This design was run with modified .lib files in place of the original ASAP7 PDK's. Gate delays, capacitances and power were changed (see the excerpt below), so these are not the results of the original ASAP7. The PDK's .lef, .gds and wire RC files are unchanged.

### src/rtl/uart_pkg.sv
// Shared types for the UART IP: TX scheduler state encoding and gap-counter sizing.
package uart_pkg;

    typedef enum logic [2:0] {
        IDLE,
        READ,
        FETCH,
        START,
        WAIT,
        GAP,
        FLUSH
    } tx_sched_state_t;

    // Gap counter width, GAP_W = $clog2(GAP_CYCLES+1), kept at least 1 bit so GAP_CYCLES=0 still elaborates
    function automatic int gap_width(input int gap_cycles);
        return (gap_cycles < 1) ? 1 : $clog2(gap_cycles + 1);
    endfunction

endpackage

### src/rtl/uart_tx_sched.sv
// Moves TX FIFO bytes into uart_tx one frame at a time, with a programmable idle gap after each frame.
// Optional UART_TX_SCHED_FLUSH_EN adds i_flush, which discards the FIFO contents without transmitting.
module uart_tx_sched
    import uart_pkg::*;
#(
    parameter int SIZE_DATA  = 8,
    parameter int GAP_CYCLES = 0,
    parameter int CNT_W      = 16
) (
    input  logic                 i_clk,
    input  logic                 i_rst_n,
    input  logic                 i_enable,
    input  logic                 i_fifo_empty,
    output logic                 o_fifo_rd_en,
    input  logic [SIZE_DATA-1:0] i_fifo_data,
    output logic                 o_tx_start,
    output logic [SIZE_DATA-1:0] o_tx_data,
    input  logic                 i_tx_busy,
    input  logic                 i_tx_done,
`ifdef UART_TX_SCHED_FLUSH_EN
    input  logic                 i_flush,
`endif
    output logic                 o_busy,
    output logic [CNT_W-1:0]     o_frame_cnt
);

    localparam int GAP_W = gap_width(GAP_CYCLES);
    localparam logic [GAP_W-1:0] GAP_LAST = GAP_W'((GAP_CYCLES > 0) ? GAP_CYCLES - 1 : 0);

    tx_sched_state_t  state;
    logic [GAP_W-1:0] gap_cnt;
    logic             rd_pulse;

    always_ff @(posedge i_clk) begin
        if (!i_rst_n) begin
            state       <= IDLE;
            gap_cnt     <= '0;
            rd_pulse    <= 1'b0;
            o_tx_start  <= 1'b0;
            o_tx_data   <= '0;
            o_busy      <= 1'b0;
            o_frame_cnt <= '0;
        end else begin
            rd_pulse   <= 1'b0;
            o_tx_start <= 1'b0;
            case (state)
                IDLE: begin
`ifdef UART_TX_SCHED_FLUSH_EN
                    if (i_flush && !i_fifo_empty) begin
                        state  <= FLUSH;
                        o_busy <= 1'b1;
                    end else
`endif
                    if (i_enable && !i_fifo_empty && !i_tx_busy) begin
                        state    <= READ;
                        rd_pulse <= 1'b1;
                        o_busy   <= 1'b1;
                    end
                end
                READ: begin
                    state <= FETCH;
                end
                // FIFO read data is valid in this cycle, one clock after the pop
                FETCH: begin
                    o_tx_data  <= i_fifo_data;
                    o_tx_start <= 1'b1;
                    state      <= START;
                end
                START: begin
                    state <= WAIT;
                end
                WAIT: begin
                    if (i_tx_done) begin
                        o_frame_cnt <= o_frame_cnt + CNT_W'(1);
                        if (GAP_CYCLES > 0) begin
                            state   <= GAP;
                            gap_cnt <= '0;
                        end else begin
                            state  <= IDLE;
                            o_busy <= 1'b0;
                        end
                    end
                end
                GAP: begin
                    if (gap_cnt == GAP_LAST) begin
                        state   <= IDLE;
                        gap_cnt <= '0;
                        o_busy  <= 1'b0;
                    end else begin
                        gap_cnt <= gap_cnt + GAP_W'(1);
                    end
                end
`ifdef UART_TX_SCHED_FLUSH_EN
                FLUSH: begin
                    if (i_fifo_empty) begin
                        state  <= IDLE;
                        o_busy <= 1'b0;
                    end
                end
`endif
                default: begin
                    state  <= IDLE;
                    o_busy <= 1'b0;
                end
            endcase
        end
    end

    // Flush pops follow the live empty flag so the final pop never lands on an empty FIFO
`ifdef UART_TX_SCHED_FLUSH_EN
    assign o_fifo_rd_en = rd_pulse | ((state == FLUSH) & ~i_fifo_empty);
`else
    assign o_fifo_rd_en = rd_pulse;
`endif

endmodule

### config.mk
export PLATFORM = asap7
export DESIGN_NAME = uart_tx_sched
export DESIGN_NICKNAME = d
export VERILOG_FILES = /design/src/rtl/uart_pkg.sv /design/src/rtl/uart_tx_sched.sv
export SDC_FILE = /design/constraint.sdc
export NUM_CORES = 1
export LEC_CHECK = 0
export BC_NLDM_LIB_FILES = /design/modified/asap7sc7p5t_AO_RVT_FF_nldm_211120.lib /design/modified/asap7sc7p5t_INVBUF_RVT_FF_nldm_220122.lib /design/modified/asap7sc7p5t_OA_RVT_FF_nldm_211120.lib /design/modified/asap7sc7p5t_SIMPLE_RVT_FF_nldm_211120.lib /design/modified/asap7sc7p5t_SEQ_RVT_FF_nldm_220123.lib
export CORE_ASPECT_RATIO = 1.4
export CORE_MARGIN = 1
export CORE_UTILIZATION = 61
export CORNER = BC
export DETAILED_ROUTE_END_ITERATION = 12
export DONT_BUFFER_PORTS = 1
export GPL_ROUTABILITY_DRIVEN = 0
export PLACE_DENSITY = 0.83
export SYNTH_ARGS = -nofsm -noshare
export SYNTH_HDL_FRONTEND = slang
export SYNTH_SLANG_ARGS = --single-unit
### constraint.sdc
# times in ps, capacitances in fF
create_clock -name i_clk -period 160 [get_ports i_clk]
set_clock_uncertainty 10 [all_clocks]
set_input_delay 32 -clock i_clk [delete_from_list [all_inputs] [get_ports i_clk]]
set_output_delay 32 -clock i_clk [all_outputs]
set_load 3 [all_outputs]
### asap7_excerpts/config.mk
# Some lines of asap7/config.mk
# A value set with ?= is a default, which the design's own settings replace.
export DONT_USE_CELLS          = *x1p*_ASAP7* *xp*_ASAP7*
export DONT_USE_CELLS          += SDF* ICG*
export IO_PLACER_H             ?= M4
export IO_PLACER_V             ?= M5
export PLACE_DENSITY ?= 0.60
export MIN_ROUTING_LAYER       ?= M2
export MIN_CLK_ROUTING_LAYER   ?= M4
export MAX_ROUTING_LAYER       ?= M7
### asap7_excerpts/tech.lef
# Some lines of asap7/lef/asap7_tech_1x_201209.lef
LAYER M1
  TYPE ROUTING ;
  DIRECTION VERTICAL ;
  PITCH 0.036 ;
  WIDTH 0.018 ;
END M1
LAYER M2
  TYPE ROUTING ;
  DIRECTION HORIZONTAL ;
  WIDTH 0.018 ;
  PITCH 0.045 0.036 ;
END M2
LAYER M3
  TYPE ROUTING ;
  DIRECTION VERTICAL ;
  PITCH 0.036 ;
  WIDTH 0.018 ;
END M3
LAYER M4
  TYPE ROUTING ;
  DIRECTION HORIZONTAL ;
  PITCH 0.048 ;
  WIDTH 0.024 ;
END M4
LAYER M5
  TYPE ROUTING ;
  DIRECTION VERTICAL ;
  PITCH 0.048 ;
  WIDTH 0.024 ;
END M5
LAYER M6
  TYPE ROUTING ;
  DIRECTION HORIZONTAL ;
  PITCH 0.064 ;
  WIDTH 0.032 ;
END M6
LAYER M7
  TYPE ROUTING ;
  DIRECTION VERTICAL ;
  PITCH 0.064 ;
  WIDTH 0.032 ;
  TYPE ROUTING ;
  DIRECTION VERTICAL ;
END M7
# Some lines of asap7/lef/asap7sc7p5t_28_R_1x_220121a.lef
SITE asap7sc7p5t
  CLASS CORE ;
  SIZE 0.054 BY 0.270 ;
END asap7sc7p5t
### asap7_excerpts/setRC.tcl
# Some lines of asap7/setRC.tcl
# kohm/um and fF/um, for estimates until the routed wires are extracted.
set_layer_rc -layer M2 -resistance 4.62311E-02 -capacitance 1.84542E-01
set_layer_rc -layer M3 -resistance 3.63251E-02 -capacitance 1.53955E-01
set_layer_rc -layer M4 -resistance 2.03083E-02 -capacitance 1.89434E-01
set_layer_rc -layer M5 -resistance 1.93005E-02 -capacitance 1.71593E-01
set_layer_rc -layer M6 -resistance 1.18619E-02 -capacitance 1.76146E-01
set_layer_rc -layer M7 -resistance 1.25311E-02 -capacitance 1.47030E-01
set_wire_rc -signal -resistance 3.23151E-02 -capacitance 1.73323E-01
set_wire_rc -clock -resistance 5.13971E-02 -capacitance 1.44549E-01
### asap7_excerpts/modified/cells.lib
/* modified .lib: these are not the original PDK's values */
/* An excerpt, not the whole library; the values are the modified ones that the flow read. Cells:
   for some kinds of gate, the type with the most total area after synthesis of run 1. Some cells of
   the worst setup path after synthesis of run 1 are included. Delay tables are given for some arcs
   of that path, cut to the rows and columns near its slews and loads. The other tables are samples,
   cut to their first index points. All files have the units and conditions of the first. Other
   cells, attributes and tables are omitted. */
/* /design/modified/asap7sc7p5t_AO_RVT_FF_nldm_211120.lib (modified) */
library (asap7sc7p5t_AO_RVT_FF_nldm_211120) {
  delay_model : table_lookup;
  capacitive_load_unit (1,ff);
  leakage_power_unit : "1pW";
  time_unit : "1ps";
  voltage_unit : "1V";
  nom_voltage : 0.77;
  lu_table_template (delay_template_7x7_x1) {
    variable_1 : input_net_transition;
    variable_2 : total_output_net_capacitance;
  }
  cell (AO21x1_ASAP7_75t_R) {
    area : 0.08748;
    leakage_power () {
      value : 172.232;
    }
    pin (Y) {
      direction : output;
      function : "(A1 * A2) + (B)";
      max_capacitance : 46.08;
      timing () {
        related_pin : "A1";
        timing_sense : positive_unate;
        timing_type : combinational;
        cell_rise (delay_template_7x7_x1) {
          index_1 ("5, 10, 20");
          index_2 ("0.72, 1.44");
          values ( \
            "13.0438, 15.4501", \
            "13.9726, 16.3828", \
            "15.5103, 17.9647" \
          );
        }
      }
    }
    pin (A1) {
      direction : input;
      capacitance : 0.76261;
    }
    pin (A2) {
      direction : input;
      capacitance : 0.780033;
    }
    pin (B) {
      direction : input;
      capacitance : 0.780389;
    }
  }
}
/* /design/modified/asap7sc7p5t_INVBUF_RVT_FF_nldm_220122.lib (modified) */
library (asap7sc7p5t_INVBUF_RVT_FF_nldm_211120) {
  lu_table_template (delay_template_7x7_x1) {
    variable_1 : input_net_transition;
    variable_2 : total_output_net_capacitance;
  }
  power_lut_template (power_template_7x7_x1) {
    variable_1 : input_transition_time;
    variable_2 : total_output_net_capacitance;
  }
  cell (BUFx2_ASAP7_75t_R) {
    area : 0.0729;
    leakage_power () {
      value : 193.962;
    }
    pin (Y) {
      direction : output;
      function : "A";
      max_capacitance : 92.16;
    }
    pin (A) {
      direction : input;
      capacitance : 0.628976;
    }
  }
  cell (BUFx6f_ASAP7_75t_R) {
    area : 0.1458;
    pin (Y) {
      direction : output;
      function : "A";
      max_capacitance : 184.32;
      timing () {
        related_pin : "A";
        timing_sense : positive_unate;
        timing_type : combinational;
        cell_fall (delay_template_7x7_x1) {
          index_1 ("10, 20");
          index_2 ("2.88, 5.76");
          values ( \
            "11.7613, 13.186", \
            "14.4677, 15.9145" \
          );
        }
      }
    }
    pin (A) {
      direction : input;
      capacitance : 1.45314;
    }
  }
  cell (INVx1_ASAP7_75t_R) {
    area : 0.04374;
    leakage_power () {
      value : 42.0749;
    }
    pin (Y) {
      direction : output;
      function : "!A";
      max_capacitance : 46.08;
      timing () {
        related_pin : "A";
        timing_sense : negative_unate;
        timing_type : combinational;
        cell_rise (delay_template_7x7_x1) {
          index_1 ("5, 10");
          index_2 ("0.72, 1.44");
          values ( \
            "3.80956, 5.2581", \
            "4.89367, 6.49158" \
          );
        }
      }
      internal_power () {
        related_pin : "A";
        rise_power (power_template_7x7_x1) {
          index_1 ("5, 10, 20");
          index_2 ("0.72, 1.44");
          values ( \
            "0.252905, 0.260468", \
            "0.243504, 0.248056", \
            "0.246788, 0.248566" \
          );
        }
      }
    }
    pin (A) {
      direction : input;
      capacitance : 0.793111;
    }
  }
}
/* /design/modified/asap7sc7p5t_OA_RVT_FF_nldm_211120.lib (modified) */
library (asap7sc7p5t_OA_RVT_FF_nldm_211120) {
  lu_table_template (delay_template_7x7_x1) {
    variable_1 : input_net_transition;
    variable_2 : total_output_net_capacitance;
  }
  power_lut_template (power_template_7x7_x1) {
    variable_1 : input_transition_time;
    variable_2 : total_output_net_capacitance;
  }
  cell (OA211x2_ASAP7_75t_R) {
    area : 0.11664;
    leakage_power () {
      value : 129.647;
    }
    pin (Y) {
      direction : output;
      function : "(A1 * B * C) + (A2 * B * C)";
      max_capacitance : 92.16;
      internal_power () {
        related_pin : "C";
        when : "(!A1 * A2 * B)";
        rise_power (power_template_7x7_x1) {
          index_1 ("5, 10, 20");
          index_2 ("1.44, 2.88, 5.76");
          values ( \
            "0.222521, 0.228338, 0.237292", \
            "0.220458, 0.226078, 0.235109", \
            "0.217896, 0.222645, 0.225414" \
          );
        }
      }
    }
    pin (A1) {
      direction : input;
      capacitance : 0.600694;
    }
    pin (A2) {
      direction : input;
      capacitance : 0.633165;
    }
    pin (B) {
      direction : input;
      capacitance : 0.485089;
    }
    pin (C) {
      direction : input;
      capacitance : 0.49646;
    }
  }
  cell (OAI21x1_ASAP7_75t_R) {
    area : 0.11664;
    pin (Y) {
      direction : output;
      function : "(!A1 * !A2) + (!B)";
      max_capacitance : 46.08;
      timing () {
        related_pin : "A1";
        timing_sense : negative_unate;
        timing_type : combinational;
        cell_rise (delay_template_7x7_x1) {
          index_1 ("10, 20, 40");
          index_2 ("0.72, 1.44, 2.88");
          values ( \
            "5.29512, 6.38893, 8.54555", \
            "6.7523, 8.10521, 10.4153", \
            "8.73376, 10.4935, 13.4586" \
          );
        }
      }
    }
    pin (A1) {
      direction : input;
      capacitance : 1.37552;
    }
    pin (A2) {
      direction : input;
      capacitance : 1.1976;
    }
    pin (B) {
      direction : input;
      capacitance : 1.53057;
    }
  }
}
/* /design/modified/asap7sc7p5t_SIMPLE_RVT_FF_nldm_211120.lib (modified) */
library (asap7sc7p5t_SIMPLE_RVT_FF_nldm_250407) {
  lu_table_template (delay_template_7x7) {
    variable_1 : input_net_transition;
    variable_2 : total_output_net_capacitance;
  }
  cell (AND3x2_ASAP7_75t_R) {
    area : 0.10206;
    pin (Y) {
      direction : output;
      function : "(A * B * C)";
      max_capacitance : 92.16;
      timing () {
        related_pin : "C";
        timing_sense : positive_unate;
        timing_type : combinational;
        cell_rise (delay_template_7x7) {
          index_1 ("5, 10, 20");
          index_2 ("1.44, 2.88");
          values ( \
            "15.8532, 18.0812", \
            "16.3829, 18.6078", \
            "17.3539, 19.5799" \
          );
        }
      }
    }
    pin (A) {
      direction : input;
      capacitance : 0.660667;
    }
    pin (B) {
      direction : input;
      capacitance : 0.618458;
    }
    pin (C) {
      direction : input;
      capacitance : 0.651973;
    }
  }
  cell (AND5x1_ASAP7_75t_R) {
    area : 0.11664;
    cell_leakage_power : 112.655;
    leakage_power () {
      value : 112.655;
    }
    pin (Y) {
      direction : output;
      function : "(A * B * C * D * E)";
      max_capacitance : 368.64;
    }
    pin (A) {
      direction : input;
      capacitance : 0.571439;
    }
    pin (B) {
      direction : input;
      capacitance : 0.526249;
    }
    pin (C) {
      direction : input;
      capacitance : 0.524822;
    }
    pin (D) {
      direction : input;
      capacitance : 0.524497;
    }
    pin (E) {
      direction : input;
      capacitance : 0.566009;
    }
  }
  cell (NAND2x1_ASAP7_75t_R) {
    area : 0.08748;
    cell_leakage_power : 86.8971;
    leakage_power () {
      value : 86.8971;
    }
    pin (Y) {
      direction : output;
      function : "(!A) + (!B)";
      max_capacitance : 46.08;
      timing () {
        related_pin : "A";
        timing_sense : negative_unate;
        timing_type : combinational;
        cell_rise (delay_template_7x7) {
          index_1 ("5, 10, 20");
          index_2 ("0.72, 1.44, 2.88");
          values ( \
            "4.49787, 5.65918, 7.91659", \
            "5.44851, 6.61676, 8.88954", \
            "7.13069, 8.52072, 10.8831" \
          );
        }
      }
    }
    pin (A) {
      direction : input;
      capacitance : 1.20846;
    }
    pin (B) {
      direction : input;
      capacitance : 1.21022;
    }
  }
  cell (NOR2x1_ASAP7_75t_R) {
    area : 0.08748;
    cell_leakage_power : 61.9284;
    leakage_power () {
      value : 61.9284;
    }
    pin (Y) {
      direction : output;
      function : "(!A * !B)";
      max_capacitance : 46.08;
      timing () {
        related_pin : "A";
        timing_sense : negative_unate;
        timing_type : combinational;
        cell_rise (delay_template_7x7) {
          index_1 ("5, 10");
          index_2 ("0.72, 1.44");
          values ( \
            "6.79579, 8.68784", \
            "8.01646, 9.9689" \
          );
        }
      }
    }
    pin (A) {
      direction : input;
      capacitance : 1.22017;
    }
    pin (B) {
      direction : input;
      capacitance : 1.23669;
    }
  }
  cell (OR3x1_ASAP7_75t_R) {
    area : 0.08748;
    cell_leakage_power : 81.5435;
    leakage_power () {
      value : 81.5435;
    }
    pin (Y) {
      direction : output;
      function : "(A) + (B) + (C)";
      max_capacitance : 46.08;
    }
    pin (A) {
      direction : input;
      capacitance : 0.895562;
    }
    pin (B) {
      direction : input;
      capacitance : 0.840066;
    }
    pin (C) {
      direction : input;
      capacitance : 0.885387;
    }
  }
  cell (OR4x1_ASAP7_75t_R) {
    area : 0.10206;
    pin (Y) {
      direction : output;
      function : "(A) + (B) + (C) + (D)";
      max_capacitance : 46.08;
      timing () {
        related_pin : "A";
        timing_sense : positive_unate;
        timing_type : combinational;
        cell_fall (delay_template_7x7) {
          index_1 ("5, 10");
          index_2 ("0.72, 1.44");
          values ( \
            "18.6618, 21.1342", \
            "19.5642, 22.04" \
          );
        }
      }
    }
    pin (A) {
      direction : input;
      capacitance : 0.899994;
    }
    pin (B) {
      direction : input;
      capacitance : 0.840694;
    }
    pin (C) {
      direction : input;
      capacitance : 0.838898;
    }
    pin (D) {
      direction : input;
      capacitance : 0.863707;
    }
  }
  cell (XNOR2x2_ASAP7_75t_R) {
    area : 0.16038;
    cell_leakage_power : 293.293;
    leakage_power () {
      value : 293.293;
    }
    pin (Y) {
      direction : output;
      function : "(A * B) + (!A * !B)";
      max_capacitance : 92.16;
      timing () {
        related_pin : "A";
        timing_sense : non_unate;
        timing_type : combinational;
        cell_rise (delay_template_7x7) {
          index_1 ("5, 10");
          index_2 ("1.44, 2.88, 5.76");
          values ( \
            "19.0765, 21.1625, 24.9076", \
            "20.1394, 22.2304, 25.9718" \
          );
        }
      }
    }
    pin (A) {
      direction : input;
      capacitance : 1.40691;
    }
    pin (B) {
      direction : input;
      capacitance : 1.31864;
    }
  }
}
/* /design/modified/asap7sc7p5t_SEQ_RVT_FF_nldm_220123.lib (modified) */
library (asap7sc7p5t_SEQ_RVT_FF_nldm_220123) {
  lu_table_template (delay_template_7x7) {
    variable_1 : input_net_transition;
    variable_2 : total_output_net_capacitance;
  }
  power_lut_template (passive_power_template_7x1) {
    variable_1 : input_transition_time;
  }
  cell (DFFHQNx1_ASAP7_75t_R) {
    area : 0.2916;
    leakage_power () {
      value : 357.154;
    }
    pin (QN) {
      direction : output;
      function : "IQN";
      max_capacitance : 46.08;
      timing () {
        related_pin : "CLK";
        timing_sense : non_unate;
        timing_type : rising_edge;
        cell_fall (delay_template_7x7) {
          index_1 ("5, 10");
          index_2 ("1.44, 2.88, 5.76");
          values ( \
            "21.4734, 24.9393, 30.2553", \
            "22.3903, 25.857, 31.1724" \
          );
        }
      }
    }
    pin (CLK) {
      direction : input;
      capacitance : 0.621192;
      internal_power () {
        when : "(!D * !QN)";
        fall_power (passive_power_template_7x1) {
          index_1 ("5, 10");
          values ( \
            "0.927021, 0.919538" \
          );
        }
      }
    }
    pin (D) {
      direction : input;
      capacitance : 0.739406;
    }
    ff (IQN,IQNN) {
      clocked_on : "CLK";
      next_state : "!D";
    }
  }
}
The following results are with the modified .lib, not the original.
# Use of the excerpt's cells after synthesis of run 1
# synth_cell_usage
lib_cell,count,total_area_um2
DFFHQNx1,30,8.748
INVx1,37,1.618
OA211x2,10,1.166
NAND2x1,11,0.962
AND5x1,7,0.816
OR3x1,7,0.612
BUFx2,7,0.510
OR4x1,4,0.408
NOR2x1,4,0.350
OAI21x1,3,0.350
XNOR2x2,2,0.321
AO21x1,2,0.175
BUFx6f,1,0.146
AND3x2,1,0.102
other types (14),43,4.811
total,169,21.097

# Slew, load and delay along the worst setup path after synthesis of run 1
# Ideal clock, no wire load.
# synth_launch
path_kind,reg-to-reg
launch_clock_arrival_ps,0.0
# synth_arcs
lib_cell,pins,edge_in_out,in_slew_ps,load_cap_fF,arc_delay_ps,t_out_ps
DFFHQNx1,CLK->QN,rise->fall,0.0,1.45,20.6,20.6
BUFx6f,A->Y,fall->fall,10.4,5.75,13.3,33.9
OR4x1,A->Y,fall->fall,7.3,0.86,19.6,53.5
OR4x2,D->Y,fall->fall,9.2,5.89,35.2,88.7
BUFx4f,A->Y,fall->fall,20.3,10.06,19.9,108.6
OAI21x1,A1->Y,fall->rise,14.1,0.65,5.8,114.4
AND3x2,C->Y,rise->rise,6.8,0.74,15.0,129.3
# synth_capture
arrival_time_ps,129.3
required_ps,141.0
setup_slack_ps,11.6

The following results are with the modified .lib, not the original.
==> results of run 1 <==
flip-flops by register name, indices dropped and copies added (netlist names):
signal / flops
o_frame_cnt: 16
o_busy: 1
o_tx_start: 1
o_tx_data: 8
o_fifo_rd_en: 1
state: 3
through the flow:
stage | std cells | power (mW)
6_report | 235 | 0.6311
2_1_floorplan | 169 | 0.4408
4_1_cts | 235 | 0.6326
3_3_place_gp | 216 | 0.4381
5_1_grt | 235 | 0.6409
3_5_place_dp | 216 | 0.4389
placed cells by master (no fill, tap or decap), types with 5 or more instances in the layout:
cell      Yosys  layout
INVx1        37      37
OR2x2         6       6
AND3x1        6       6
NAND2x1      11      11
OA211x2      10      10
BUFx2         7      17
AND2x2        8       8
OR3x1         7       7
OA21x2        7       7
BUFx3         0       6
AND5x1        7       7
DFFHQNx1     30      30
OA31x2        5       5
synth_stat cells:
library cell,n,area [um2]
OA211x2,10,1.166
OR2x2,6,0.5249
OA21x2,7,0.7144
AND2x2,8,0.6998
AND5x1,7,0.8165
XNOR2x2,2,0.3208
BUFx4f,1,0.1166
NOR2x1,4,0.3499
OR3x2,1,0.1021
BUFx2,7,0.5103
DFFHQNx1,30,8.748
BUFx6f,1,0.1458
AO32x1,1,0.1166
AO21x1,2,0.1750
AO21x2,1,0.1021
OAI21x1,3,0.3499
OR3x1,7,0.6124
AOI21x1,1,0.1166
OA31x2,5,1.094
AND3x1,6,0.5249
NAND2x1,11,0.9623
OR5x1,1,0.1166
OR4x2,1,0.1166
AND4x1,3,0.3062
AND3x2,1,0.1021
OR4x1,4,0.4082
NOR3x1,1,0.1604
INVx1,37,1.618
final timing paths:
check / end / slack (ps) / cells past startpoint
worst max-delay path: o_frame_cnt[11] / 15 / 5
worst min-delay path: state[1] / 2 / 2
worst max register to register: o_frame_cnt[11] / 15 / 5
worst min register to register: o_tx_data[4] / 23 / 2
cell type report:
| cell class | count | share of cell area (%) |
|---|---|---|
| inverter | 37 | 6.822 |
| timing repair buffer | 17 | 5.593 |
| multi-input combinational | 93 | 41.98 |
| tap | 50 | 6.146 |
| clock inverter | 1 | 0.2459 |
| sequential | 30 | 36.88 |
| clock buffer | 7 | 2.336 |
cell families after synthesis:
kind of cell | count (synthesis)
simple gates | 61
buf+inv | 46
compound gates | 30
flops | 30
xor+xnor | 2
per-layer routing:
| metal | part of all wire, % | track usage (%) |
|---|---|---|
| M7 | 0 | 0 |
| M6 | 0 | 0 |
| M5 | 8.3 | 5.133 |
| M4 | 11 | 4.227 |
| M3 | 51 | 17.53 |
| M2 | 30 | 13.55 |
power breakdown:
group,internal (mW),leakage (nW),switching [mW]
Sequential,0.373,11.7,0.00705
Combinational,0.0260,13.8,0.0293
Clock,0.0852,0.818,0.111
==> metrics.md, run 1 <==
| Metric | Value |
|---|---|
| Post-DP Area | `22.31 um2` |
| Die width | `around 7.0 um` |
| # rows | `25` |
| Port-buffer cells | `0` |
| Rel. slew slack | `between 80% and 90%` |
| First-pass GRT wire length | `647 um` |
| CP required | `177 ps` |
| Final Hold Vio Count | `0` |
| Max stage delay on crit path | `38 ps` |
| Setup crit start | `o_frame_cnt[3]` |
| PD cells | `26,600 nW/um2` |
| RR Startpoint | `o_frame_cnt[3]` |
| CP max FO | `8` |
| Fin crit share | `90.35%` |
| Hold_buf cts | `11` |
| Final instance area | `23.72 um2` |
| Ratio of cells with drive above 1 in the final layout | `around 36%` |
| Post-Route WL | `398 um` |
| Post_cts resized | `0` |
| Sequential Area | `8.748 um2` |
| Largest net degree at the start of global routing | `26` |
| TritonCTS Buffers | `5` |
| M3 Wirelength | `slightly above 200 um` |
| CTS tree | `done` |
| Adder-cell share of the synthesized area | `0%` |
| Crit path max-delay family | `simple AND/OR/NAND/NOR gates` |
| Setup ws final | `approximately 15 ps` |
| Synth Cell Area | `21.10 um2` |
| Skew-Pair Late Insertion Delay | `~34 ps` |
| Worst hold margin | `1.710 ps` |
| DRT Pass-1 Iters | `3` |
| WL/cell | `1.694 um` |
| Final setup violation count | `0` |
| Initial DRC count | `41` |
| Post-Syn Nets | `183` |
| Post-DRT Antenna Nets | `0` |
| Worst path slowest cell | `OR4x2` |
| DP Worst Slack | `16.52 ps` |
| Cells after Synth | `169` |
| Die ar. | `62.44 um2` |
| Post-DP HPWL | `290.6 um` |
| Worst hold path class | `input pin to flop` |
| Netlist cell types | `28` |
| Max Root-Sink Buffers | `2` |
| Endpoint arrival time on the critical path | `161 ps` |
| Yosys warnings | `1` |
| DR WL M4 | `around 42 um` |
| NumNets Final | `between 150 and 200` |
| Area of the core | `33.17 um2` |
| CP Launch Type | `flop` |
| Multi-input gate area | `9.958 um2` |
| M2 Wirelength | `between 100 and 150 um` |
| DR vias | `around 1,500` |
| Crit-path cells | `OR4x1 > OR4x2 > BUFx3 > OA21x2 > NOR3x1` |
| Final min period | `about 140 ps` |
| Slew Viols, Final | `0` |
| Num ports | `41` |
| Initial Util | `63.60%` |
| Vias/cell | `6.417` |
| Final Core Density | `71.52%` |
| Leak Pwr | `26.36 nW` |
| Fmax | `6.918 GHz` |
| Simple-gate share of the synthesized area | `27.51%` |
| Vias in the first global route | `1,574` |
| Xor/xnor share of the synthesized area | `1.520%` |
| Clk slew on worst S/H paths | `just over 20 ps` |
| Gr ovfl total | `0` |
| Worst Path Buf+Inv | `1` |
| Setup TNS | `0 ps` |
| Hold Path Origin | `i_rst_n` |
| H-tree depth | `2` |
| Outcome | `completed` |
| Root buffer cell | `BUFx2` |
| Slew @ Worst Pin | `56.02 ps` |
| Yosys reg bits | `30` |
| Fillers | `183` |
| Setup repair bufs after CTS | `0` |
| Area Overhead vs Synth | `12.44%` |
| Antenna diode count | `0` |
| Crit end category | `flop` |
| Critical path class | `flop to flop` |
| DIE HEIGHT | `8.958 um` |
| Largest family of logic cells by synthesized area | `simple AND/OR/NAND/NOR gates` |
| Compound-Gate Fraction of Synth Area | `18.18%` |
| Max-cap violation count | `0` |
| Clock sinks | `30` |
| Unrepaired setup endpoints after global routing | `no` |
| Post-synthesis sequential area ratio | `41.47%` |
| VDD IR max | `approximately 7800 uV` |
| Drc violations | `0` |
| Overall Global Routing Usage | `under 10%` |
| Syn Area/Cell | `0.1248 um2` |
No activity file was read; power rests on OpenSTA's default activity.
==> run 2: changes to the inputs <==
--- a/config.mk
+++ b/config.mk
@@ -8,12 +8,12 @@
 export BC_NLDM_LIB_FILES = /design/modified/asap7sc7p5t_AO_RVT_FF_nldm_211120.lib /design/modified/asap7sc7p5t_INVBUF_RVT_FF_nldm_220122.lib /design/modified/asap7sc7p5t_OA_RVT_FF_nldm_211120.lib /design/modified/asap7sc7p5t_SIMPLE_RVT_FF_nldm_211120.lib /design/modified/asap7sc7p5t_SEQ_RVT_FF_nldm_220123.lib
 export CORE_ASPECT_RATIO = 1.4
 export CORE_MARGIN = 1
-export CORE_UTILIZATION = 61
+export CORE_UTILIZATION = 60
 export CORNER = BC
 export DETAILED_ROUTE_END_ITERATION = 12
 export DONT_BUFFER_PORTS = 1
 export GPL_ROUTABILITY_DRIVEN = 0
-export PLACE_DENSITY = 0.83
+export PLACE_DENSITY = 0.82
 export SYNTH_ARGS = -nofsm -noshare
 export SYNTH_HDL_FRONTEND = slang
 export SYNTH_SLANG_ARGS = --single-unit
The following results are with the modified .lib, not the original.
==> metrics.md, run 2 (synthesis gave the netlist of run 1 again) <==
| Metric | Value |
|---|---|
| Outcome | `completed` |
| Max Root-Sink Buffers | `2` |
| WL/cell | `1.627 um` |
| Multi-input gate area | `9.958 um2` |
| Internal Power | `0.4684 mW` |
| Vias/cell | `~6.3` |
| CTS tree | `done` |
| Final Hold Vio Count | `0` |
| Setup TNS | `0 ps` |
| DIE HEIGHT | `~9.0 um` |
| Clock sinks | `30` |
| Slew @ Worst Pin | `56.55 ps` |
| Drc violations | `0` |
| Num ports | `41` |
| Critical path class | `flop to flop` |
| Skew-Pair Late Insertion Delay | `about 34 ps` |
| Worst hold path class | `input pin to flop` |
| Final Non-Filler Cells | `about 240` |
| Max FFs per register | `16` |
| Post_cts resized | `0` |
| Gr ovfl total | `0` |
| CP Launch Type | `flop` |
| Most common cell after layout, fill and taps aside | `INVx1` |
| Setup repair bufs after CTS | `0` |
| Overall Global Routing Usage | `approximately 8.0%` |
| DR vias | `1,545` |
| Initial DRC count | `23` |
| Sequential Area | `8.748 um2` |
| H-tree depth | `2` |
| Area of the core | `~34 um2` |
| Unrepaired setup endpoints after global routing | `no` |
| Leak Pwr | `27.04 nW` |
| Rel. slew slack | `between 80% and 90%` |
| Clk slew on worst S/H paths | `23 ps` |
| Comb pwr share | `under 10%` |
| Hold_buf cts | `11` |
| Post-DP Area | `about 22 um2` |
| Biggest register | `o_frame_cnt` |
| Sw frac | `25.16%` |
| DR WL M4 | `41 um` |
| Cells after DPL | `216` |
| Final instance area | `24.32 um2` |
| Port-buffer cells | `0` |
| Antenna diode count | `0` |
| Root buffer cell | `BUFx2` |
| VDD IR max | `between 9000 and 10,000 uV` |
| Ratio of cells with drive above 1 in the final layout | `39.18%` |
| P_sw | `0.1575 mW` |
| CP max FO | `9` |
| Post-DRT Antenna Nets | `0` |
| Die width | `7.011 um` |
| DRT Pass-1 Iters | `4` |
| # rows | `25` |
| Crit end category | `flop` |
| First-pass GRT wire length | `635 um` |
| Fin crit share | `about nine tenths` |
| Sequential Power Share | `60.6%` |
| Post-DP HPWL | `286.6 um` |
| Endpoint arrival time on the critical path | `around 160 ps` |
| Overall Power | `around 0.63 mW` |
| Largest regs | `o_frame_cnt x16, o_tx_data x8, state x3` |
| Area Overhead vs Synth | `15.27%` |
| Largest net degree at the start of global routing | `26` |
| Die ar. | `63.20 um2` |
| TritonCTS Buffers | `5` |
| Post-Route WL | `397 um` |
| Final setup violation count | `0` |
| M2 Wirelength | `128 um` |
| Most frequent cells in the layout | `37 x INVx1, 30 x DFFHQNx1, 25 x BUFx2` |
| Vias in the first global route | `roughly 1,500` |
| Max-cap violation count | `0` |
| Slew Viols, Final | `0` |
| Initial Util | `62.91%` |
| Setup ws final | `16.90 ps` |
| Final min period | `between 100 and 150 ps` |
| CP required | `179 ps` |
| M3 Wirelength | `202 um` |
| Fmax | `6.988 GHz` |
| PD cells | `between 20,000 and 30,000 nW/um2` |
| Fillers | `approximately 180` |
| DP Worst Slack | `16.89 ps` |
| NumNets Final | `just over 200` |
| Clock power frac | `between 20% and 30%` |
run 2: final cells by class:
class	instances	share of cell area [%]
clock inverters	3	0.7794
inverters	37	6.655
repair buffers	26	8.153
well taps	50	5.995
multi-input cells	93	40.95
clock buffers	5	1.499
flip-flops and latches	30	35.97
run 2: per-stage QoR:
stage                     utilization, %  hold slack, ps
final                              72.52           1.983
after global placement             66.52           22.82
after detailed placement           66.52           22.76
after CTS                          70.57          0.4860
after floorplan                        -           22.00
after global routing               72.52           1.271
run 2: per-layer routing:
layer | part of all wire [%] | global-route usage [%]
M7 | 0 | 0
M6 | 0 | 0
M5 | 6.3 | 4.203
M4 | 10 | 3.869
M3 | 51 | 17.38
M2 | 32 | 13.31
run 2: worst paths after layout:
check	to	slack, ps	depth (start not counted)	start
max	o_frame_cnt[5]	17	5	o_frame_cnt[3]
min	state[0]	2	3	i_fifo_empty
min reg2reg	o_tx_data[7]	23	2	o_tx_data[7]
max reg2reg	o_frame_cnt[5]	17	5	o_frame_cnt[3]
run 2: critical path, stage by stage (launching register included):
cell      delay [ps]
DFFHQNx1          25
OR4x1             24
OR4x2             39
BUFx3             22
OAI21x1            5
OA211x2           11
run 2: power by group through the flow:
stage / clock, mW / combinational, mW / sequential (mW)
detailed placement: 0 / 0.0451 / 0.394
finish: 0.185 / 0.0618 / 0.380
CTS: 0.183 / 0.0556 / 0.380
floorplan: 0 / 0.0473 / 0.394
global route: 0.190 / 0.0640 / 0.380
global placement: 0 / 0.0441 / 0.394
